$ cat src/rtl/ahb_pkg.sv
// ahb_pkg: shared AHB-Lite encodings, engine states and burst helper functions
package ahb_pkg;
   localparam logic [1:0] HTRANS_IDLE   = 2'b00;
   localparam logic [1:0] HTRANS_NONSEQ = 2'b10;
   localparam logic [1:0] HTRANS_SEQ    = 2'b11;
   localparam logic [2:0] BURST_SINGLE = 3'd0;
   localparam logic [2:0] BURST_INCR   = 3'd1;
   localparam logic [2:0] BURST_WRAP4  = 3'd2;
   localparam logic [2:0] BURST_INCR4  = 3'd3;
   localparam logic [2:0] BURST_WRAP8  = 3'd4;
   localparam logic [2:0] BURST_INCR8  = 3'd5;
   localparam logic [2:0] BURST_WRAP16 = 3'd6;
   localparam logic [2:0] BURST_INCR16 = 3'd7;
   typedef enum logic [1:0] {ST_IDLE, ST_ADDR, ST_LAST} state_t;
   function automatic logic [4:0] beats_of(input logic [2:0] burst, input logic [4:0] len);
      return burst == BURST_SINGLE ? 5'd1 :
             burst == BURST_INCR   ? (len == 5'd0 ? 5'd1 : len > 5'd16 ? 5'd16 : len) :
             burst[2:1] == 2'b01   ? 5'd4 :
             burst[2:1] == 2'b10   ? 5'd8 : 5'd16;
   endfunction
   // incrementing bursts get an all-ones mask so the wrap formula degenerates to a plain add
   function automatic logic [31:0] wrap_mask(input logic [2:0] burst, input logic [2:0] size);
      return (burst[0] || burst == BURST_SINGLE) ? '1 : (32'(beats_of(burst, 5'd0)) << size) - 32'd1;
   endfunction
endpackage

$ cat src/rtl/ahb_master_burst_engine_if.sv
// ahb_master_burst_engine_if: command port plus AHB-Lite master bus of the burst engine
interface ahb_master_burst_engine_if #(
   parameter int ADDR_W = 8,
   parameter int DATA_W = 32
);
   logic              cmd_valid;
   logic              cmd_ready;
   logic [ADDR_W-1:0] cmd_addr;
   logic [2:0]        cmd_size;
   logic [2:0]        cmd_burst;
   logic [4:0]        cmd_len;
   logic              cmd_write;
   logic              HREADY;
   logic              HRESP;
   logic [DATA_W-1:0] HRDATA;
   logic [ADDR_W-1:0] HADDR;
   logic [1:0]        HTRANS;
   logic              HWRITE;
   logic [2:0]        HSIZE;
   logic [2:0]        HBURST;
   logic [DATA_W-1:0] HWDATA;
   logic              done;
   logic              error;
   logic [DATA_W-1:0] dbg_data;
   modport master (
      input  cmd_valid, cmd_addr, cmd_size, cmd_burst, cmd_len, cmd_write, HREADY, HRESP, HRDATA,
      output cmd_ready, HADDR, HTRANS, HWRITE, HSIZE, HBURST, HWDATA, done, error, dbg_data
   );
   modport slave (
      output cmd_valid, cmd_addr, cmd_size, cmd_burst, cmd_len, cmd_write, HREADY, HRESP, HRDATA,
      input  cmd_ready, HADDR, HTRANS, HWRITE, HSIZE, HBURST, HWDATA, done, error, dbg_data
   );
endinterface

$ cat src/rtl/ahb_addr_step.sv
// ahb_addr_step: next beat address for SINGLE, INCR* and WRAP* bursts
module ahb_addr_step import ahb_pkg::*; #(
   parameter int ADDR_W = 8
) (
   input  logic [2:0]        burst,
   input  logic [2:0]        size,
   input  logic [ADDR_W-1:0] addr,
   output logic [ADDR_W-1:0] addr_nxt
);
   logic [ADDR_W-1:0] mask, inc;
   // keep the bits above the wrap boundary and advance only the bits inside it
   always_comb begin
      mask = ADDR_W'(wrap_mask(burst, size));
      inc = ADDR_W'(32'd1 << size);
      addr_nxt = burst == BURST_SINGLE ? addr : (addr & ~mask) | ((addr + inc) & mask);
   end
endmodule

$ cat src/rtl/ahb_master_burst_engine.sv
// ahb_master_burst_engine: AHB-Lite burst master moving words between a local buffer and the bus
module ahb_master_burst_engine import ahb_pkg::*; #(
   parameter int ADDR_W    = 8,
   parameter int DATA_W    = 32,
   parameter int INIT_MULT = 2
) (
   input logic HCLK,
   input logic rst,
   ahb_master_burst_engine_if.master bus
);
   localparam int LANE_W = $clog2(DATA_W / 8);
   localparam int IDX_W  = ADDR_W - LANE_W;
   localparam int DEPTH  = 1 << IDX_W;
   if (ADDR_W > 10 || (DATA_W != 32 && DATA_W != 64)) begin : g_param_check
      $error("ahb_master_burst_engine: ADDR_W must be <= 10 and DATA_W 32 or 64");
   end
   state_t            state, state_nxt;
   logic [DATA_W-1:0] mem [DEPTH];
   logic [ADDR_W-1:0] haddr, step;
   logic [IDX_W-1:0]  dp_idx;
   logic [1:0]        htrans;
   logic [2:0]        hsize, hburst;
   logic [4:0]        cnt;
   logic              hwrite, dp_write, dp_valid, done_q, error_q;
   logic              accept, illegal, take, fin, abort;
   ahb_addr_step #(.ADDR_W(ADDR_W)) u_step (.burst(hburst), .size(hsize), .addr(haddr), .addr_nxt(step));
   // transfer strobes and next state; an errored data phase pre-empts everything else
   always_comb begin
      accept = state == ST_IDLE && bus.cmd_valid;
      illegal = bus.cmd_size > 3'(LANE_W) || |(bus.cmd_addr & ADDR_W'((32'd1 << bus.cmd_size) - 32'd1));
      abort = dp_valid && bus.HRESP && bus.HREADY;
      take = state == ST_ADDR && bus.HREADY && !(dp_valid && bus.HRESP);
      fin = state == ST_LAST && bus.HREADY && !bus.HRESP;
      state_nxt = abort || fin ? ST_IDLE : accept && !illegal ? ST_ADDR : take && cnt == 5'd0 ? ST_LAST : state;
   end
   // state register
   always_ff @(posedge HCLK) state <= rst ? ST_IDLE : state_nxt;
   // address/data phase pipeline, beat counter and buffer
   always_ff @(posedge HCLK) begin
      if (rst) begin
         haddr <= '0;
         htrans <= HTRANS_IDLE;
         hwrite <= 1'b0;
         hsize <= 3'd0;
         hburst <= 3'd0;
         cnt <= 5'd0;
         dp_idx <= '0;
         dp_write <= 1'b0;
         dp_valid <= 1'b0;
         done_q <= 1'b0;
         error_q <= 1'b0;
         for (int i = 0; i < DEPTH; i++) mem[i] <= DATA_W'(i * INIT_MULT);
      end else begin
         done_q <= fin;
         error_q <= abort || (accept && illegal);
         if (accept && !illegal) begin
            haddr <= bus.cmd_addr;
            htrans <= HTRANS_NONSEQ;
            hwrite <= bus.cmd_write;
            hsize <= bus.cmd_size;
            hburst <= bus.cmd_burst;
            cnt <= beats_of(bus.cmd_burst, bus.cmd_len) - 5'd1;
         end
         if (take) begin
            dp_idx <= haddr[ADDR_W-1:LANE_W];
            dp_write <= hwrite;
            dp_valid <= 1'b1;
            htrans <= cnt == 5'd0 ? HTRANS_IDLE : HTRANS_SEQ;
            haddr <= cnt == 5'd0 ? haddr : step;
            cnt <= cnt == 5'd0 ? cnt : cnt - 5'd1;
         end
         if (fin || abort) begin
            dp_valid <= 1'b0;
            htrans <= HTRANS_IDLE;
         end
         if (dp_valid && !dp_write && bus.HREADY && !bus.HRESP) mem[dp_idx] <= bus.HRDATA;
      end
   end
   assign bus.cmd_ready = state == ST_IDLE;
   assign bus.HADDR = haddr;
   assign bus.HTRANS = dp_valid && bus.HRESP ? HTRANS_IDLE : htrans;
   assign bus.HWRITE = hwrite;
   assign bus.HSIZE = hsize;
   assign bus.HBURST = hburst;
   assign bus.HWDATA = mem[dp_idx];
   assign bus.done = done_q;
   assign bus.error = error_q;
   assign bus.dbg_data = mem[haddr[ADDR_W-1:LANE_W]];
endmodule

$ cat src/flat_wrapper.sv
// flat-port wrapper written by rule: the top's interface ports become plain ports
module ahb_master_burst_engine_flat import ahb_pkg::*;
#(
   parameter int ADDR_W    = 8,
   parameter int DATA_W    = 32,
   parameter int INIT_MULT = 2
)
  (HCLK, rst, bus_cmd_valid, bus_cmd_addr, bus_cmd_size, bus_cmd_burst, bus_cmd_len, bus_cmd_write, bus_HREADY, bus_HRESP, bus_HRDATA, bus_cmd_ready, bus_HADDR, bus_HTRANS, bus_HWRITE, bus_HSIZE, bus_HBURST, bus_HWDATA, bus_done, bus_error, bus_dbg_data);
  ahb_master_burst_engine_if #(.ADDR_W(ADDR_W), .DATA_W(DATA_W)) bus_i ();
  input logic HCLK;
  input logic rst;
  input wire logic [$bits(bus_i.cmd_valid)-1:0] bus_cmd_valid;
  input wire logic [$bits(bus_i.cmd_addr)-1:0] bus_cmd_addr;
  input wire logic [$bits(bus_i.cmd_size)-1:0] bus_cmd_size;
  input wire logic [$bits(bus_i.cmd_burst)-1:0] bus_cmd_burst;
  input wire logic [$bits(bus_i.cmd_len)-1:0] bus_cmd_len;
  input wire logic [$bits(bus_i.cmd_write)-1:0] bus_cmd_write;
  input wire logic [$bits(bus_i.HREADY)-1:0] bus_HREADY;
  input wire logic [$bits(bus_i.HRESP)-1:0] bus_HRESP;
  input wire logic [$bits(bus_i.HRDATA)-1:0] bus_HRDATA;
  output wire logic [$bits(bus_i.cmd_ready)-1:0] bus_cmd_ready;
  output wire logic [$bits(bus_i.HADDR)-1:0] bus_HADDR;
  output wire logic [$bits(bus_i.HTRANS)-1:0] bus_HTRANS;
  output wire logic [$bits(bus_i.HWRITE)-1:0] bus_HWRITE;
  output wire logic [$bits(bus_i.HSIZE)-1:0] bus_HSIZE;
  output wire logic [$bits(bus_i.HBURST)-1:0] bus_HBURST;
  output wire logic [$bits(bus_i.HWDATA)-1:0] bus_HWDATA;
  output wire logic [$bits(bus_i.done)-1:0] bus_done;
  output wire logic [$bits(bus_i.error)-1:0] bus_error;
  output wire logic [$bits(bus_i.dbg_data)-1:0] bus_dbg_data;
  assign bus_i.cmd_valid = bus_cmd_valid;
  assign bus_i.cmd_addr = bus_cmd_addr;
  assign bus_i.cmd_size = bus_cmd_size;
  assign bus_i.cmd_burst = bus_cmd_burst;
  assign bus_i.cmd_len = bus_cmd_len;
  assign bus_i.cmd_write = bus_cmd_write;
  assign bus_i.HREADY = bus_HREADY;
  assign bus_i.HRESP = bus_HRESP;
  assign bus_i.HRDATA = bus_HRDATA;
  assign bus_cmd_ready = bus_i.cmd_ready;
  assign bus_HADDR = bus_i.HADDR;
  assign bus_HTRANS = bus_i.HTRANS;
  assign bus_HWRITE = bus_i.HWRITE;
  assign bus_HSIZE = bus_i.HSIZE;
  assign bus_HBURST = bus_i.HBURST;
  assign bus_HWDATA = bus_i.HWDATA;
  assign bus_done = bus_i.done;
  assign bus_error = bus_i.error;
  assign bus_dbg_data = bus_i.dbg_data;
  ahb_master_burst_engine #(.ADDR_W(ADDR_W), .DATA_W(DATA_W), .INIT_MULT(INIT_MULT)) u_core (.HCLK(HCLK), .rst(rst), .bus(bus_i));
endmodule
$ cat config.mk
export PLATFORM = asap7
export DESIGN_NAME = ahb_master_burst_engine_flat
export DESIGN_NICKNAME = d
export VERILOG_FILES = /design/src/rtl/ahb_pkg.sv /design/src/rtl/ahb_master_burst_engine_if.sv /design/src/rtl/ahb_addr_step.sv /design/src/rtl/ahb_master_burst_engine.sv /design/src/flat_wrapper.sv
export SDC_FILE = /design/constraint.sdc
export NUM_CORES = 2
export LEC_CHECK = 0
export BUFFER_PORTS_ARGS = -buffer_cell BUFx2_ASAP7_75t_R
export CAP_MARGIN = 10
export CORE_ASPECT_RATIO = 1.5
export CORE_MARGIN = 0.75
export CORE_UTILIZATION = 50
export CORNER = TC
export CTS_CLUSTER_SIZE = 40
export DETAILED_ROUTE_END_ITERATION = 16
export GPL_TIMING_DRIVEN = 0
export PLACE_DENSITY = 0.76
export SYNTH_ARGS = -nofsm -noshare
export SYNTH_HDL_FRONTEND = slang
export SYNTH_SLANG_ARGS = --single-unit
$ cat constraint.sdc
# times in ps, capacitances in fF
create_clock -name HCLK -period 595 [get_ports HCLK]
set_input_delay 29.75 -clock HCLK [delete_from_list [all_inputs] [get_ports HCLK]]
set_output_delay 29.75 -clock HCLK [all_outputs]
set_load 0.5 [all_outputs]
==> impl.org <==
** Cells and area
- For this run, the share of the core covered by cells in the final layout is 55.6%.
- Once layout is complete, the cells apart from fillers number 16900.
- Compared with the post-synthesis result, the final layout area differs by 10.6%.
- Across the whole layout, storage elements account for 611 um2.
- Area of the multi-input gates :: 1010 um2
- The filler cells instantiated in the layout total 19100.
- The post-route netlist has 37.6% of its cells at a drive strength greater than 1.
- Most frequent standard cell in the layout excluding fill and tap cells :: DFFHQNx1_ASAP7_75t_R
- In the final design database the tool counted 16100 nets.
- Leading cell types in the layout, fill and taps excluded :: 2090 x DFFHQNx1_ASAP7_75t_R, 2038 x NAND2x1_ASAP7_75t_R, 2005 x OA211x2_ASAP7_75t_R
- # diodes :: 0

** Logic synthesis
- Each instance of the synthesized netlist takes up on average 0.117 um2.
- Synthesis produced a netlist whose cell count is 15400.
- Counting flops and latches in the post-synthesis netlist gives 2094.
- Mapped Area :: 1800 um2
- Summed over all instances, the cell type with the most area after synthesis is DFFHQNx1_ASAP7_75t_R.
- The number of nets in the synthesized netlist is 15400.
- Fraction of the yosys area taken by sequential cells :: 33.9%
- By area the synthesized netlist is led by DFFHQNx1_ASAP7_75t_R 34%, OA211x2_ASAP7_75t_R 13%, NAND2x1_ASAP7_75t_R 10%.
- The share of synthesized area in the top cell type comes to 33.9%.
- Synthesis instantiated 40 different standard cells from the library.
- Number of warnings issued by yosys :: 1

** Floorplan
- Area of the die :: 3790 um2
- The core region is 3580 um2.
- During I/O placement, the number of pins put on the boundary was 141.
- Number of rows created at floorplan :: 271
- The floorplan step set the die width to 50.5 um.
- Once the floorplan was initialized, standard cells occupied 50.2% of the core.
- Die Y :: 75.0 um

** Clocking
- Number of levels in the clock H-tree :: 3
- CTS placed an instance of BUFx16f_ASAP7_75t_R at the clock tree root.
- TritonCTS built the clock tree.
- After clock tree synthesis, the clock-pin slew on the worst setup and hold paths is 19 ps.
- Insertion delay of the later-clocked pin in the worst-skew pair :: 143 ps
- The clock drives 2094 sinks.
- Clk buf depth :: 3
- Total CTS buffers :: 102

** Min path
- The worst hold path passes through 7 cells.
- The worst hold path belongs to the class in -> reg.

** Power and ir drop
- Cell internal power was estimated by the tool at 6960 uW.
- Psw :: 3070 uW
- VDD sags by at most 3.89 mV.
- Proportion of power drawn by combinational gates :: 20.6%
- In this run switching power makes up 30.6% of total power.
- Part of the total power dissipated in the clock network :: 37.9%
- For this design the static power due to leakage is 2.36 uW.
- Sequential Power Share :: 41.5%
- Total power divided by cell area :: 5040 nW/um2

** Route
- Total vias in the final route :: 212000
- Summed over all layers, the routed wires come to 138000 um.
- After detailed routing, the number of remaining DRC violations is 0.
- The detail route stage leaves a number of antenna-violating nets equal to 0.
- In the routed layout, each cell is associated on average with a via count of 12.6.
- Drt first-iter violations :: 10400
- Total iterations of the first detailed-routing run :: 9
- Dividing the detail-routed wire length by the instance count gives 8.22 um.

** Job
- Max-cap violations in this run came to 0.

** Timing
- Crit path setup slack, layout :: -83.2 ps
- Setup violations remaining at the end of the flow were counted as 67.
- Clock skew on the completed layout was measured at 31.7 ps.
- Final hold violation count :: 0
- Headroom to the max-slew limit came out at 3.89%.
- Maximum operating frequency :: 1470 MHz
- Dividing the final minimum period by the clock period gives 114%.
- Max-slew violation count :: 0
- Setup repair after global routing missed its margin :: true
- Fin Hold WS :: 29.1 ps
- Final TNS setup :: -2839 ps
- Tmin final :: 678 ps
- Pin slew with the least headroom to its limit :: 308 ps

** Global route
- Largest net degree at the start of global routing :: 28
- First-pass GRT wire length :: 161000 um
- Via count of the first global-routing pass :: 154000
- Global routing finished with a remaining overflow of 0.
- Overall fraction of global-route tracks in use :: 40.9%

** Critical path
- Startpoint type of the worst setup path :: register
- The largest individual stage delay along the critical path comes from the cell DFFHQNx2_ASAP7_75t_R.
- Top fanout value on the critical path :: 10
- For the worst flop-to-flop path, the logic depth is 7.
- Slowest cell delay on critical path :: 61 ps
- Data arrival time of the worst path :: 648 ps
- Cell family with most CP delay :: buffers and inverters
- The critical path goes through BUFx6f -> BUFx6f -> BUFx12f -> BUFx12f -> BUFx10 -> BUFx12f -> OA211x2 -> OA33x2 -> AO21x1 -> AO21x2 -> OA31x2 -> BUFx3.
- STA classifies the critical path endpoint as an output pin.
- Required @ worst endpoint :: 565 ps
- Library cell appearing most often on the critical path :: BUFx12f_ASAP7_75t_R
- Number of cells on the critical path :: 12
- The number of buffers and inverters on the critical path is 7.
- Worst setup path category :: reg -> out

** Place
- Half-perimeter wire length after detailed placement :: 104000 um
- At the end of routability-driven placement, the weighted congestion stood at 1.02.
- Port-buffer cells :: 107
- Timing analysis after detailed placement gives a worst setup slack of -2.95 ps.
- Inst Count DP :: 16200

** Status
- The flow ran to the end, but the final reports show violations.
- The final reports fail on setup timing.
==> layer usage <==
layer	vias up	wire, um	GRT usage [%]
M7	-	9980	20.7
M6	2323	5640	8.25
M5	4667	26000	45.4
M4	15400	27400	32.3
M3	34800	45900	60.6
M2	100000	23600	52.7
M1	55000	-	-
==> tightest hold or removal path: cells and delay by family <==
family                    cells  cell delay, ps
buffers and inverters         3              54
AOI/OAI and AO/OA             2              48
xor gates and xnor gates      1              25
and+or+nand+nor               1              21
==> Yosys cell counts <==
cell                     n
OA31x2_ASAP7_75t_R       6
AND3x1_ASAP7_75t_R    1483
AOI211x1_ASAP7_75t_R     5
OR3x2_ASAP7_75t_R        1
OA211x2_ASAP7_75t_R   2005
AND5x1_ASAP7_75t_R       3
AND2x2_ASAP7_75t_R     109
NAND2x2_ASAP7_75t_R      8
DFFHQNx1_ASAP7_75t_R  2094
AND4x1_ASAP7_75t_R       7
XNOR2x2_ASAP7_75t_R     12
OR3x1_ASAP7_75t_R      986
BUFx3_ASAP7_75t_R       96
NAND2x1_ASAP7_75t_R   2048
OR5x1_ASAP7_75t_R        3
AND5x2_ASAP7_75t_R       1
AOI22x1_ASAP7_75t_R      1
OA33x2_ASAP7_75t_R     138
OR4x1_ASAP7_75t_R       41
AO211x2_ASAP7_75t_R      1
XOR2x2_ASAP7_75t_R       1
INVx1_ASAP7_75t_R     1329
BUFx6f_ASAP7_75t_R       5
BUFx4f_ASAP7_75t_R       3
AO221x1_ASAP7_75t_R      3
AND2x4_ASAP7_75t_R       1
OA22x2_ASAP7_75t_R       3
INVx2_ASAP7_75t_R        1
AO32x1_ASAP7_75t_R       3
AOI221x1_ASAP7_75t_R     1
OAI21x1_ASAP7_75t_R    781
OA21x2_ASAP7_75t_R    1041
NAND3x1_ASAP7_75t_R      3
BUFx2_ASAP7_75t_R     1623
AOI21x1_ASAP7_75t_R     14
BUFx4_ASAP7_75t_R        1
NOR2x1_ASAP7_75t_R      81
OR2x2_ASAP7_75t_R       58
OAI22x1_ASAP7_75t_R      1
AO21x1_ASAP7_75t_R    1371
==> registers in the layout (all words and copies together), names as in the netlist, 2 cells and up, named ones only <==
name and count:
u_core.htrans 2, u_core.mem 2048, u_core.cnt 5, u_core.bus.HBURST 3, u_core.state 2, u_core.bus.HADDR 8, u_core.bus.HSIZE 3, u_core.dp_idx 6
==> power groups by stage <==
| stage | combinational [uW] | clock, uW | sequential (uW) |
|---|---|---|---|
| floorplan | 910 | 0 | 4330 |
| global placement | 1600 | 0 | 4330 |
| detailed placement | 1600 | 0 | 4330 |
| CTS | 1690 | 3680 | 4180 |
| global route | 1890 | 3790 | 4160 |
| finish | 2060 | 3810 | 4170 |
==> kinds of logic (layout without fill, tap and decap cells) <==
kind of cell / count (synthesis) / count (layout) / share of synthesized area, %
DFF: 2094 / 2094 / 33.9
and+or+nand+nor: 4833 / 4833 / 23.6
AOI/OAI and AO/OA: 5374 / 5374 / 32.0
buffers and inverters: 3058 / 3859 / 10.3
xor gates and xnor gates: 13 / 13 / 0.116
==> final timing paths <==
kind	startpoint	slack [ps]	to
hold reg to reg	u_core.dp_valid	57	u_core.dp_valid
hold / removal	bus_cmd_len[1]	29	u_core.cnt[1]
setup reg to reg	u_core.dp_idx[0]	-9	u_core.mem[38][0]
setup / recovery	register	-83	bus_dbg_data[24]
==> final cells by class <==
cell class	instances	share of cell area [%]
Inverter	1330	2.93
Buffer	1727	8.76
Multi-Input combinational cell	10200	50.7
Tap cell	678	0.993
Timing Repair Buffer	612	2.82
Sequential cell	2094	30.7
Clock inverter	36	0.291
Clock buffer	154	2.80
==> per-stage QoR <==
stage          area, um2  power (uW)
2_1_floorplan       1800        5240
3_3_place_gp        1830        5930
3_5_place_dp        1830        5930
4_1_cts             1940        9550
5_1_grt             1990        9840
6_report            1990       10000
==> timing repair <==
item,in CTS,in global routing
hold buffers,295,0
setup endpoints to repair,64,64
setup buffers,40,123
pin swaps,40,150
cloned,6,41
gates resized for setup,892,1019
endpoints found under the hold margin,966,0
(Power assumes the default switching activity.)
